--- config.mk ---
export PLATFORM = asap7
export DESIGN_NAME = contador_monitor_flat
export DESIGN_NICKNAME = d
export VERILOG_FILES = /design/src/rtl/contador_pkg.sv /design/src/rtl/contador_if.sv /design/src/rtl/contador_tabla.sv /design/src/rtl/contador_monitor.sv /design/src/flat_wrapper.sv
export SDC_FILE = /design/constraint.sdc
export NUM_CORES = 1
export LEC_CHECK = 0
export BUFFER_PORTS_ARGS = -buffer_cell BUFx2_ASAP7_75t_R
export CAP_MARGIN = 20
export CORE_ASPECT_RATIO = 1.25
export CORE_UTILIZATION = 45
export CORNER = BC
export CTS_CLUSTER_SIZE = 20
export DETAILED_ROUTE_END_ITERATION = 16
export PLACE_DENSITY = 0.69
export SLEW_MARGIN = 0
export SYNTH_ARGS = -nofsm -noshare
export SYNTH_HDL_FRONTEND = slang
export SYNTH_SLANG_ARGS = --single-unit
export TNS_END_PERCENT = 10
--- constraint.sdc ---
# times in ps, capacitances in fF
create_clock -name C -period 200 [get_ports C]
set_input_delay 30 -clock C [delete_from_list [all_inputs] [get_ports C]]
set_output_delay 30 -clock C [all_outputs]
set_load 1 [all_outputs]
--- src/rtl/contador_pkg.sv ---
// Shared definitions for the sequence-counter monitor: the fixed count table,
// FSM state codes and index arithmetic.
package contador_pkg;

    localparam int SEQ_LEN = 10;

    localparam logic [1:0] SEARCH = 2'd0;
    localparam logic [1:0] CHECK  = 2'd1;
    localparam logic [1:0] LOCKED = 2'd2;

    typedef struct packed {
        logic       found;
        logic [3:0] index;
    } lookup_t;

    // Descending count with the 1 and 0 entries swapped.
    function automatic logic [3:0] seq_at(input logic [3:0] i);
        logic [3:0] v;
        case (i)
            4'd0:    v = 4'd9;
            4'd1:    v = 4'd8;
            4'd2:    v = 4'd7;
            4'd3:    v = 4'd6;
            4'd4:    v = 4'd5;
            4'd5:    v = 4'd4;
            4'd6:    v = 4'd3;
            4'd7:    v = 4'd2;
            4'd8:    v = 4'd0;
            4'd9:    v = 4'd1;
            default: v = 4'd0;
        endcase
        return v;
    endfunction

    function automatic logic [3:0] idx_inc(input logic [3:0] i);
        return (i >= 4'(SEQ_LEN - 1)) ? 4'd0 : i + 4'd1;
    endfunction

endpackage

--- src/rtl/contador_if.sv ---
// Bus between a sequence counter (master) and its monitor (slave).
interface contador_if #(
    parameter int W    = 4,
    parameter int ERRW = 8
) ();
    logic            E;
    logic [W-1:0]    Q_in;
    logic            LOCK;
    logic            ERR;
    logic [3:0]      IDX;
    logic [W-1:0]    NEXT;
    logic [ERRW-1:0] ERRCNT;

    modport master (output E, Q_in, input LOCK, ERR, IDX, NEXT, ERRCNT);
    modport slave  (input E, Q_in, output LOCK, ERR, IDX, NEXT, ERRCNT);
endinterface

--- src/rtl/contador_tabla.sv ---
// Combinational sequence table: value-to-index search and index-to-value read.
module contador_tabla
    import contador_pkg::*;
#(
    parameter int W = 4
) (
    input  logic [W-1:0] value,
    output lookup_t      hit,
    input  logic [3:0]   at,
    output logic [W-1:0] entry
);

    // Table entries are distinct, so at most one index can match.
    always_comb begin
        hit = '0;
        for (int i = 0; i < SEQ_LEN; i++) begin
            if (value == W'(seq_at(4'(i)))) begin
                hit.found = 1'b1;
                hit.index = 4'(i);
            end
        end
    end

    assign entry = W'(seq_at(at));

endmodule

--- src/rtl/contador_monitor.sv ---
// Monitors a 4-bit sequence counter: acquires lock on the fixed table,
// tracks position, flags and counts out-of-sequence samples.
module contador_monitor
    import contador_pkg::*;
#(
    parameter int W      = 4,
    parameter int LOCK_N = 2,
    parameter int MISS_N = 3,
    parameter int ERRW   = 8
) (
    input  logic     C,
    input  logic     nR,
    contador_if.slave bus
);

    localparam int MCW = $clog2(LOCK_N + 1);
    localparam int MSW = $clog2(MISS_N + 1);

    logic [1:0]      state, state_n;
    logic [3:0]      idx, idx_n;
    logic [MCW-1:0]  match_cnt, match_n;
    logic [MSW-1:0]  miss_cnt, miss_n;
    logic [ERRW-1:0] errcnt, errcnt_n;
    logic            err_n;
    logic            lock;
    logic            err;
    logic [W-1:0]    next_val;
    logic [W-1:0]    entry;
    lookup_t         hit;
    logic            mismatch;

    contador_tabla #(.W(W)) u_tabla (
        .value (bus.Q_in),
        .hit   (hit),
        .at    (idx_inc(idx_n)),
        .entry (entry)
    );

    // The registered NEXT is exactly the value expected from the current sample.
    assign mismatch = (bus.Q_in != next_val);

    always_comb begin
        state_n  = state;
        idx_n    = idx;
        match_n  = match_cnt;
        miss_n   = miss_cnt;
        errcnt_n = errcnt;
        err_n    = 1'b0;
        if (bus.E) begin
            case (state)
                SEARCH: begin
                    if (hit.found) begin
                        state_n = CHECK;
                        idx_n   = hit.index;
                        match_n = '0;
                    end
                end
                CHECK: begin
                    if (!mismatch) begin
                        idx_n   = idx_inc(idx);
                        match_n = match_cnt + MCW'(1);
                        if (match_cnt == MCW'(LOCK_N - 1)) begin
                            state_n = LOCKED;
                            miss_n  = '0;
                        end
                    end else if (hit.found) begin
                        idx_n   = hit.index;
                        match_n = '0;
                    end else begin
                        state_n = SEARCH;
                        idx_n   = 4'd0;
                        match_n = '0;
                    end
                end
                LOCKED: begin
                    // Flywheel: position advances even on a bad sample.
                    idx_n = idx_inc(idx);
                    if (!mismatch) begin
                        miss_n = '0;
                    end else begin
                        err_n  = 1'b1;
                        miss_n = miss_cnt + MSW'(1);
                        if (errcnt != {ERRW{1'b1}}) begin
                            errcnt_n = errcnt + ERRW'(1);
                        end
                        if (miss_cnt == MSW'(MISS_N - 1)) begin
                            state_n = SEARCH;
                            idx_n   = 4'd0;
                            miss_n  = '0;
                            match_n = '0;
                        end
                    end
                end
                default: begin
                    state_n = SEARCH;
                    idx_n   = 4'd0;
                    match_n = '0;
                    miss_n  = '0;
                end
            endcase
        end
    end

    always_ff @(posedge C) begin
        if (!nR) begin
            state     <= SEARCH;
            idx       <= 4'd0;
            match_cnt <= '0;
            miss_cnt  <= '0;
            errcnt    <= '0;
            err       <= 1'b0;
            lock      <= 1'b0;
            next_val  <= '0;
        end else begin
            state     <= state_n;
            idx       <= idx_n;
            match_cnt <= match_n;
            miss_cnt  <= miss_n;
            errcnt    <= errcnt_n;
            err       <= err_n;
            lock      <= (state_n == LOCKED);
            next_val  <= (state_n == SEARCH) ? '0 : entry;
        end
    end

    assign bus.LOCK   = lock;
    assign bus.ERR    = err;
    assign bus.IDX    = idx;
    assign bus.NEXT   = next_val;
    assign bus.ERRCNT = errcnt;

endmodule

--- src/flat_wrapper.sv ---
// flat-port wrapper written by rule: the top's interface ports become plain ports
module contador_monitor_flat import contador_pkg::*;
#(
    parameter int W      = 4,
    parameter int LOCK_N = 2,
    parameter int MISS_N = 3,
    parameter int ERRW   = 8
)
  (C, nR, bus_E, bus_Q_in, bus_LOCK, bus_ERR, bus_IDX, bus_NEXT, bus_ERRCNT);
  contador_if #(.W(W), .ERRW(ERRW)) bus_i ();
  input  logic C;
  input  logic nR;
  input wire logic [$bits(bus_i.E)-1:0] bus_E;
  input wire logic [$bits(bus_i.Q_in)-1:0] bus_Q_in;
  output wire logic [$bits(bus_i.LOCK)-1:0] bus_LOCK;
  output wire logic [$bits(bus_i.ERR)-1:0] bus_ERR;
  output wire logic [$bits(bus_i.IDX)-1:0] bus_IDX;
  output wire logic [$bits(bus_i.NEXT)-1:0] bus_NEXT;
  output wire logic [$bits(bus_i.ERRCNT)-1:0] bus_ERRCNT;
  assign bus_i.E = bus_E;
  assign bus_i.Q_in = bus_Q_in;
  assign bus_LOCK = bus_i.LOCK;
  assign bus_ERR = bus_i.ERR;
  assign bus_IDX = bus_i.IDX;
  assign bus_NEXT = bus_i.NEXT;
  assign bus_ERRCNT = bus_i.ERRCNT;
  contador_monitor #(.W(W), .LOCK_N(LOCK_N), .MISS_N(MISS_N), .ERRW(ERRW)) u_core (.C(C), .nR(nR), .bus(bus_i));
endmodule
==> results.md, run 1 <==
* Final setup fails at 13
* Die Span X at around 8.3 µm
* Worst hold path type: primary input to flop
* Fin crit share at 112%
* Power Internal at 0.307 mW
* Final worst slack at -23.9 ps
* Hold WS at 22.1 ps
* Post-synthesis sequential area ratio at 30.9%
* Root Buffer: BUFx2
* Avg WL per Cell at 1.41 µm
* First-pass GRT wire length at between 700 and 800 µm
* Total global routing overflow at 0
* Static Leak at 20.5 nW
* WL M4 at 31 µm
* CTS Buf Count at 3
* Slew Viols, Final at 0
* Final Hold Violating Endpoints at 0
* Sequential Power Share at 46.3%
* Top-count cell post-synth: INVx1
* Fin util at 59.2%
* Final HPWL DP at ~370 µm
* Failing checks: negative setup slack
* Share of cells above drive strength 1 at 48.2%
* # clock sinks at 24
* Largest net degree at the start of global routing at 19
* Avg Inst Size Synth at 0.121 µm²
* Starting Density at a little under half
* Clock Power Share at 16.6%
* Main synth FF type: DFFHQNx1
* Ys Warns at 1
* Final nets at 256
* IR drop worst, VDD at 3020 µV
* Die height at 9.94 µm
* Arrival @ worst endpoint at 252 ps
* Number of H-tree levels at 1
* Setup TNS at -234 ps
* DR top layer: M5
* Yosys reg bits at 24
* Vias in the first global route at 1707
* CP max stage cell: DFFHQNx1
* Top cells by area, synth: DFFHQNx1, XNOR2x2, AND2x2
* Layout fillers at 302
* Slew headroom at a little over four fifths
* Synth unique cells at 33
* Status: finished with violations
* Max_cap viols at 0
* DR DRC count at 0
* Vias per cell at around 5.6
* Critical path class: flop to flop
* ANT cells at 0
* Share of the synthesized area in the top cell type at 30.9%
* Wire length on M3 at 236 µm
* Tmin final at approximately 220 ps
* Yosys top cell by area: DFFHQNx1
* Crit-path max FO at 6
* FFs w/ async S/R, synth at 0%
* CTS tree: done
* Reg2Reg Depth at 9
* M2 Routed Length at 154 µm
* Clk Latency, worst-skew pair at 36 ps
* WP data required at 228 ps
* Syn nets at ~200
* Critical path launch point type: flop
* Area delta synth->final at 29.1%
* RSZ-0062 raised after global routing: true
* Count of input and output buffers at 24
* Io pins at 25
* Routability Congestion at 0.527
* Via count at approximately 1700
* CP peak stage delay at 49 ps
* Area of the mapped netlist at ~23 µm²
* Die Footprint at 82.9 µm²
* Syn Inst Count at 188
* Clk slew on worst S/H paths at 28 ps
* Initial DRC count at 16
* DR pass1 iterations at 2
* CP cell instances: XOR2x2 -> AND4x2 -> BUFx6f -> BUFx3 -> AO21x1 -> BUFx3 -> OR3x1 -> AO32x1 -> AND2x2
* Fmax at 4470 MHz
* All-Layer GR Usage at 6.88%
* CP Capture Type: flop
* Cts hold-fix bufs at 0
* Switching Share at 30.0%
* Final Skew at between 2 and 3 ps
* Comb power frac at 37.1%
* Row Count at 29
* Most frequent cells after synthesis: INVx1, DFFHQNx1, AND2x2, NAND2x1, OR3x1
* Cells on Worst Hold Path at 2
* Routed Antenna Nets at 0
* Detailed Route WL at 431 µm
* Power density cells at approximately 15000 nW/µm²
* Area of the core at 49.5 µm²
* Switching Power at 0.132 mW
* Least-Margin Pin Slew at 50.5 ps
* Most used cell, CP: BUFx3
* CTS max path bufs at 2
power by group through the flow:
stage / sequential, mW / clock, mW / combinational, mW
2_1_floorplan: 0.210 / 0 / 0.119
3_3_place_gp: 0.211 / 0 / 0.162
3_5_place_dp: 0.211 / 0 / 0.162
4_1_cts: 0.204 / 0.0746 / 0.164
5_1_grt: 0.205 / 0.0787 / 0.170
6_report: 0.204 / 0.0730 / 0.163
final cells by class:
type	instances	area (µm²)	share of cell area, %
Sequential cell	24	7.01	24.0
Tap cell	58	1.69	5.78
Clock buffer	3	0.219	0.747
Inverter	30	1.37	4.68
Timing Repair Buffer	65	5.45	18.6
Multi-Input combinational cell	125	13.5	46.2
flip-flops by register name (all words and copies together) (netlist names):
name               count
u_core.match_cnt       2
u_core.bus.NEXT        4
u_core.state           2
u_core.bus.ERRCNT      8
u_core.miss_cnt        2
u_core.bus.IDX         4
u_core.bus.LOCK        1
u_core.bus.ERR         1
final timing paths:
kind,slack (ps),end,startpoint
setup / recovery,-24,u_core.match_cnt[1],u_core.bus.NEXT[0]
hold / removal,22,u_core.bus.ERRCNT[3],nR
setup reg to reg,-24,u_core.match_cnt[1],u_core.bus.NEXT[0]
hold reg to reg,58,u_core.bus.ERRCNT[3],u_core.bus.ERRCNT[3]
cells in the final DEF (no fill, tap or decap), drive strengths merged:
| cell type | n |
|---|---|
| NOR2 | 9 |
| OR3 | 10 |
| OA22 | 2 |
| AO31 | 1 |
| NAND2 | 10 |
| DFFHQN | 24 |
| INV | 30 |
| AO21 | 9 |
| XNOR2 | 8 |
| AND2 | 14 |
| OA21 | 5 |
| AOI21 | 4 |
| AO32 | 1 |
| OAI22 | 1 |
| XOR2 | 7 |
| OR2 | 4 |
| OR5 | 1 |
| OR4 | 6 |
| AO221 | 2 |
| AND4 | 7 |
| AOI211 | 1 |
| AO22 | 1 |
| OA211 | 6 |
| AND5 | 1 |
| AND3 | 9 |
| OAI21 | 6 |
| BUF | 68 |
critical path, delay by kind of cell, from the launching register on:
| family | cells | cell delay, ps |
|---|---|---|
| AO/OA/AOI/OAI | 2 | 34 |
| AND/OR/NAND/NOR | 3 | 58 |
| flip-flops | 1 | 49 |
| buffers and inverters | 3 | 45 |
| XOR/XNOR | 1 | 30 |
metrics by stage:
step / instances / power (mW) / worst slack (ps) / cell area (µm²)
floorplan: 188 / 0.330 / -21.6 / 22.8
global placement: 301 / 0.372 / -28.8 / 28.9
detailed placement: 301 / 0.373 / -28.9 / 28.9
CTS: 305 / 0.442 / -23.2 / 29.3
global route: 305 / 0.453 / -28.9 / 29.3
finish: 305 / 0.440 / -23.9 / 29.3
layer usage:
layer  global-route usage [%]  vias up
M1                          -      745
M7                          0        -
M2                       13.3      907
M4                       2.15       12
M6                          0        0
M5                       1.76        0
M3                       15.8       57
kinds of logic (layout without fill, tap and decap cells):
| group | count (synthesis) | count (layout) | synth area share [%] |
|---|---|---|---|
| and+or+nand+nor | 71 | 71 | 28.6 |
| xor gates and xnor gates | 15 | 15 | 10.8 |
| buffers and inverters | 39 | 98 | 9.65 |
| AOI/OAI and AO/OA | 39 | 39 | 20.1 |
| DFF | 24 | 24 | 30.9 |
what timing repair did:
item                       CTS  global route
pin swaps                    3             6
resized for setup            2             0
setup endpoints to repair   13            13
setup buffers                1             0
(Power assumes the default switching activity.)
==> run 2: changes to the inputs <==
--- a/config.mk
+++ b/config.mk
@@ -5,7 +5,7 @@
 export SDC_FILE = /design/constraint.sdc
 export NUM_CORES = 1
 export LEC_CHECK = 0
-export BUFFER_PORTS_ARGS = -buffer_cell BUFx2_ASAP7_75t_R
+export BUFFER_PORTS_ARGS = -buffer_cell BUFx4_ASAP7_75t_R
 export CAP_MARGIN = 20
 export CORE_ASPECT_RATIO = 1.25
 export CORE_UTILIZATION = 45
==> results.md, run 2 (synthesized netlist as in run 1, its figures left out) <==
* Root Buffer: BUFx2
* Slew headroom at 89.8% (+5.6 points)
* Clk Latency, worst-skew pair at 36 ps (about the same)
* Hold Path End: u_core.bus.ERRCNT[5]
* Min-delay src: nR
* CTS Buf Count at 3 (unchanged)
* Initial DRC count at 70 (+54)
* Max_cap viols at 0 (unchanged)
* WP data required at 231 ps (+3 ps)
* Routability Congestion at 0.549 (+4.1%)
* First-pass GRT wire length at 777 µm (+7.8%)
* Max FFs per register at 8 (unchanged)
* Final nets at 259 (+1.2%)
* Layout fillers at 279 (-7.6%)
* Final setup fails at 11 (-2)
* Cts hold-fix bufs at 0 (unchanged)
* R2R Path Start: u_core.bus.NEXT[3]
* R2R setup slack at -25 ps (about the same)
* Final Skew at 3.13 ps (+0.508 ps)
* Io pins at 25 (unchanged)
* DR DRC count at 0 (unchanged)
* Area delta synth->final at 33.8%
* Cells on Worst Hold Path at 2 (unchanged)
* Vias in the first global route at 1872 (+9.7%)
* Area occupied by multi-input gates at 13.5 µm² (unchanged)
* Total global routing overflow at 0 (unchanged)
* All-Layer GR Usage at 7.34% (+0.46 points)
* Count of input and output buffers at 24 (unchanged)
* Clk slew on worst S/H paths at 30 ps (+2 ps)
* Crit path launch: u_core.bus.NEXT[3]
* Area of the core at 49.5 µm² (unchanged)
* Critical path launch point type: flop
* Static Leak at 21.7 nW (+5.7%)
* Row Count at 29 (unchanged)
* Die height at 9.94 µm (unchanged)
* RSZ-0062 raised after global routing: true
* Final HPWL DP at 387 µm (+5.9%)
* Worst reg2reg endpoint: u_core.bus.NEXT[2]
* Via count at 1760 (+2.3%)
* Reg2Reg Depth at 7 (-2)
* Tmin final at 225 ps (+1.15 ps)
* Status: finished with violations
* Slew Viols, Final at 0 (unchanged)
* Avg WL per Cell at 1.47 µm (+4.0%)
* Starting Density at 45.8% (unchanged)
* Power density cells at 15200 nW/µm² (+1.4%)
* DR pass1 iterations at 3 (+1)
* Post-CTS Setup Bufs at 0 (-1)
* Routed Antenna Nets at 0 (unchanged)
* Fin util at 61.3% (+2.2 points)
* CP Capture Type: flop
* M2 Routed Length at 160 µm (+3.9%)
* Vias per cell at 5.70 (+0.94%)
* Final worst slack at -25.0 ps (-1.15 ps)
* Final Hold Violating Endpoints at 0 (unchanged)
* # clock sinks at 24 (unchanged)
* FF/Latch Area at 7.01 µm² (unchanged)
* Die Span X at 8.35 µm (unchanged)
* Crit-path max FO at 3 (-3)
* Detailed Route WL at 454 µm (+5.3%)
* Die Footprint at 82.9 µm² (unchanged)
* Failing checks: negative setup slack
* Fmax at 4440 MHz (-0.51%)
* Critical path class: flop to flop
* Commonest non-fill, non-tap cell in the layout: BUFx3
* ANT cells at 0 (unchanged)
* Least-Margin Pin Slew at 32.5 ps (-18.0 ps)
* CTS max path bufs at 2 (unchanged)
* Worst hold path type: primary input to flop
* Wire length on M3 at 252 µm (+6.8%)
* CTS tree: done
* Post-Layout Inst Area at 30.3 µm² (+3.7%)
* Number of H-tree levels at 1 (unchanged)
* WL M4 at 29 µm (-6.5%)
* Arrival @ worst endpoint at 256 ps (+4 ps)
* Dpl cell area at 29.9 µm² (+3.4%)
* Share of cells above drive strength 1 at 49.0% (+0.83 points)
* Commonest cells after routing, fill and taps aside: BUFx3, INVx1, BUFx4
* Largest net degree at the start of global routing at 19 (unchanged)
* Fin crit share at 113% (+0.57 points)
* IR drop worst, VDD at 3400 µV (+13%)
## run 2: what timing repair did
| action | 4_1_cts | 5_1_grt |
|---|---|---|
| hold endpoints to repair | 0 | 0 |
| setup endpoints to repair | 13 | 14 |
| pin swaps | 7 | 1 |
| gates resized for setup | 4 | 0 |
## run 2: worst max-delay path by stage
stage | end | slack, ps | cells past startpoint
floorplan | u_core.bus.NEXT[2] | -22 | 8
global placement | u_core.bus.NEXT[2] | -27 | 7
detailed placement | u_core.bus.NEXT[2] | -29 | 8
CTS | u_core.bus.NEXT[2] | -25 | 7
global route | u_core.bus.NEXT[2] | -30 | 7
finish | u_core.bus.NEXT[2] | -25 | 7
## run 2: power by group
part           leakage [nW]  total, mW  internal [mW]  switching (mW)
registers              3.97      0.203          0.194         0.00918
logic                  17.5      0.171         0.0997          0.0711
clock network         0.217     0.0880         0.0326          0.0555
total                  21.7      0.462          0.326           0.136
## run 2: metal layers
metal / share of wire, % / up-vias / track usage [%]
M1: - / 752 / -
M2: 35 / 930 / 13.4
M3: 56 / 63 / 17.5
M4: 6.4 / 15 / 2.04
M5: 2.6 / 0 / 2.12
M6: 0 / 0 / 0
M7: 0 / - / 0
## run 2: cell type report
class                      count  area share, %
clock buffer                   4           1.11
inverter                      30           4.52
multi-input combinational    125           44.5
sequential                    24           23.1
tap                           58           5.57
timing repair buffer          68           21.1
## run 2: critical path: stages (launching register included)
cell	delay (ps)
DFFHQNx1	51
XNOR2x2	28
OR4x1	29
OA211x2	25
OR3x1	25
AO22x2	24
XOR2x2	24
AND2x2	14
## run 2: stage by stage
| step | setup WS, ps | cells | setup TNS [ps] | power (mW) | hold slack, ps |
|---|---|---|---|---|---|
| 3_5_place_dp | -29.2 | 305 | -233 | 0.380 | 56.7 |
| 4_1_cts | -24.8 | 309 | -146 | 0.465 | 18.5 |
| 3_3_place_gp | -27.0 | 305 | -212 | 0.378 | 55.6 |
| 5_1_grt | -30.1 | 309 | -224 | 0.476 | 18.2 |
| 2_1_floorplan | -21.6 | 188 | -89.1 | 0.330 | 48.5 |
| 6_report | -25.0 | 309 | -147 | 0.462 | 19.1 |
==> run 3: changes to the inputs <==
--- a/config.mk
+++ b/config.mk
@@ -8,11 +8,12 @@
 export BUFFER_PORTS_ARGS = -buffer_cell BUFx4_ASAP7_75t_R
 export CAP_MARGIN = 20
 export CORE_ASPECT_RATIO = 1.25
+export CORE_MARGIN = 1.5
 export CORE_UTILIZATION = 45
 export CORNER = BC
 export CTS_CLUSTER_SIZE = 20
 export DETAILED_ROUTE_END_ITERATION = 16
-export PLACE_DENSITY = 0.69
+export PLACE_DENSITY = 0.8
 export SLEW_MARGIN = 0
 export SYNTH_ARGS = -nofsm -noshare
 export SYNTH_HDL_FRONTEND = slang
==> results.md, run 3 (synthesized netlist as in run 1, its figures left out) <==
* FF/Latch Area at 7.01 µm² (unchanged)
* Power density cells at 15400 nW/µm² (+1.1%)
* Critical path launch point type: flop
* DR pass1 iterations at 2 (-1)
* Count of input and output buffers at 24 (unchanged)
* Clk slew on worst S/H paths at 32 ps (+2 ps)
* RSZ-0062 raised after global routing: true
* Layout fillers at 249 (-11%)
* Clock Power Share at 19.4% (+0.4 points)
* Sequential Power Share at 43.8% (-0.2 points)
* CTS tree: done
* Area delta synth->final at 32.9%
* Dpl cell area at 29.6 µm² (-0.97%)
* Switching Share at 29.6% (+0.20 points)
* Share of cells above drive strength 1 at 48.8% (-0.20 points)
* R2R Path Start: u_core.bus.NEXT[3]
* Starting Density at 47.5% (+1.6 points)
* Die Footprint at 102 µm² (+23%)
* Area occupied by multi-input gates at 13.5 µm² (unchanged)
* Cells on Worst Hold Path at 2 (unchanged)
* Number of H-tree levels at 1 (unchanged)
* Tmin final at 224 ps (-1.46 ps)
* Crit-path max FO at 3 (unchanged)
* Power Internal at 0.327 mW (+0.12%)
* First-pass GRT wire length at 755 µm (-2.8%)
* Vias per cell at 5.73 (+0.52%)
* Area of the core at 47.8 µm² (-3.4%)
* Largest net degree at the start of global routing at 19 (unchanged)
* # clock sinks at 24 (unchanged)
* Failing checks: negative setup slack
* Min-delay src: nR
* WP buf/inv at 0 (unchanged)
* Total global routing overflow at 0 (unchanged)
* Least-Margin Pin Slew at 35.0 ps (+2.49 ps)
* Commonest non-fill, non-tap cell in the layout: BUFx3
* CTS max path bufs at 2 (unchanged)
* Family with the most delay on the worst path: simple AND/OR/NAND/NOR gates
* Reg2Reg Depth at 7 (unchanged)
* Slew headroom at 89.1% (-0.78 points)
* CTS Buf Count at 3 (unchanged)
* Max_cap viols at 0 (unchanged)
* Avg WL per Cell at 1.41 µm (-3.9%)
* Status: finished with violations
* Static Leak at 21.6 nW (-0.71%)
* Slew Viols, Final at 0 (unchanged)
* Root Buffer: BUFx2
* Initial DRC count at 16 (-77%)
* Commonest cells after routing, fill and taps aside: BUFx3, INVx1, BUFx4
* Vias in the first global route at 1793 (-4.2%)
* Max FFs per register at 8 (unchanged)
* CP cell instances: XNOR2x2 -> OR4x1 -> OA211x2 -> OR3x1 -> AO22x2 -> XOR2x2 -> AND2x2
* R2R setup slack at -24 ps (about the same)
* DR DRC count at 0 (unchanged)
* Post-Layout Inst Area at 30.1 µm² (-0.67%)
* Clk Latency, worst-skew pair at 37 ps (about the same)
* Final HPWL DP at 360 µm (-6.9%)
* Critical path class: flop to flop
* Final Skew at 3.42 ps (+0.287 ps)
* Fin crit share at 112% (-0.73 points)
* Routed Antenna Nets at 0 (unchanged)
* Die height at 10.9 µm (+10%)
* Cts hold-fix bufs at 0 (unchanged)
* Worst reg2reg endpoint: u_core.bus.NEXT[2]
* WP data required at 231 ps (about the same)
* Final nets at 258 (-0.39%)
* Final setup fails at 12 (+1)
* Die Span X at 9.35 µm (+12%)
* ANT cells at 0 (unchanged)
* Worst hold path type: primary input to flop
* Switching Power at 0.137 mW (+1.1%)
* Io pins at 25 (unchanged)
* Row Count at 28 (-3.4%)
* Arrival @ worst endpoint at 255 ps (about the same)
* Hold Path End: u_core.bus.ERRCNT[1]
* Routability Congestion at 0.538 (-2.0%)
* Comb power frac at 36.8% (-0.2 points)
* IR drop worst, VDD at 4060 µV (+19%)
* All-Layer GR Usage at 5.47% (-1.9 points)
* Final Hold Violating Endpoints at 0 (unchanged)
* CP max stage cell: DFFHQNx1
* Detailed Route WL at 432 µm (-4.8%)
* Via count at 1752 (-0.45%)
* CP peak stage delay at 51 ps (about the same)
* Final worst slack at -23.6 ps (+1.46 ps)
* Overall Power at 0.464 mW (+0.40%)
* Fmax at 4470 MHz (+0.65%)
* CP Capture Type: flop
==> run 3: changes by cell type in the layout (fill, tap and decap cells not counted) <==
| cell | previous run | this run |
|---|---|---|
| BUFx6f | 2 | 1 |
==> run 3: worst max path at each step <==
stage                                   from                  to  slack, ps  cells past startpoint
after floorplan           u_core.bus.NEXT[0]  u_core.bus.NEXT[2]        -22                      8
after global placement           bus_Q_in[3]  u_core.bus.NEXT[2]        -26                      8
after detailed placement         bus_Q_in[3]  u_core.bus.NEXT[2]        -28                      8
after CTS                 u_core.bus.NEXT[3]  u_core.bus.NEXT[2]        -23                      7
after global routing      u_core.bus.NEXT[1]  u_core.bus.NEXT[2]        -29                      7
final                     u_core.bus.NEXT[3]  u_core.bus.NEXT[2]        -24                      7
==> run 3: what timing repair did <==
action | 4_1_cts | 5_1_grt
gates cloned | 0 | 0
setup endpoints to repair | 13 | 15
setup buffers | 1 | 0
gates resized for setup | 2 | 1
pin swaps | 4 | 7
==> run 3: cell type report <==
cell class                 count  share of cell area, %
multi-input combinational    125                   44.8
sequential                    24                   23.3
timing repair buffer          67                   20.8
tap                           56                   5.42
inverter                      30                   4.55
clock buffer                   4                   1.11
==> run 3: metrics by stage <==
step / worst slack, ps / hold WS [ps] / cells / util (%) / TNS, ps
global placement: -26.4 / 51.7 / 301 / 62.0 / -192
detailed placement: -28.2 / 52.2 / 301 / 62.0 / -201
CTS: -22.6 / 17.6 / 306 / 63.1 / -130
finish: -23.6 / 17.9 / 306 / 63.1 / -134
floorplan: -21.6 / 48.5 / 188 / - / -89.1
global route: -29.3 / 16.5 / 306 / 63.1 / -203
==> run 3: routing by layer <==
layer  share of wire (%)  routed length (µm)  global-route usage (%)
M2                    38                 163                    11.0
M3                    51                 222                    11.9
M4                   8.6                  37                    2.03
M5                   2.1                   9                    1.45
M6                     0                   0                       0
M7                     0                   0                       0
==> run 3: power groups by stage <==
stage               Clock [mW]  Combinational, mW  Sequential [mW]
global placement             0              0.168            0.210
global route            0.0965              0.177            0.204
floorplan                    0              0.119            0.210
detailed placement           0              0.169            0.211
finish                  0.0899              0.171            0.203
CTS                     0.0902              0.171            0.203
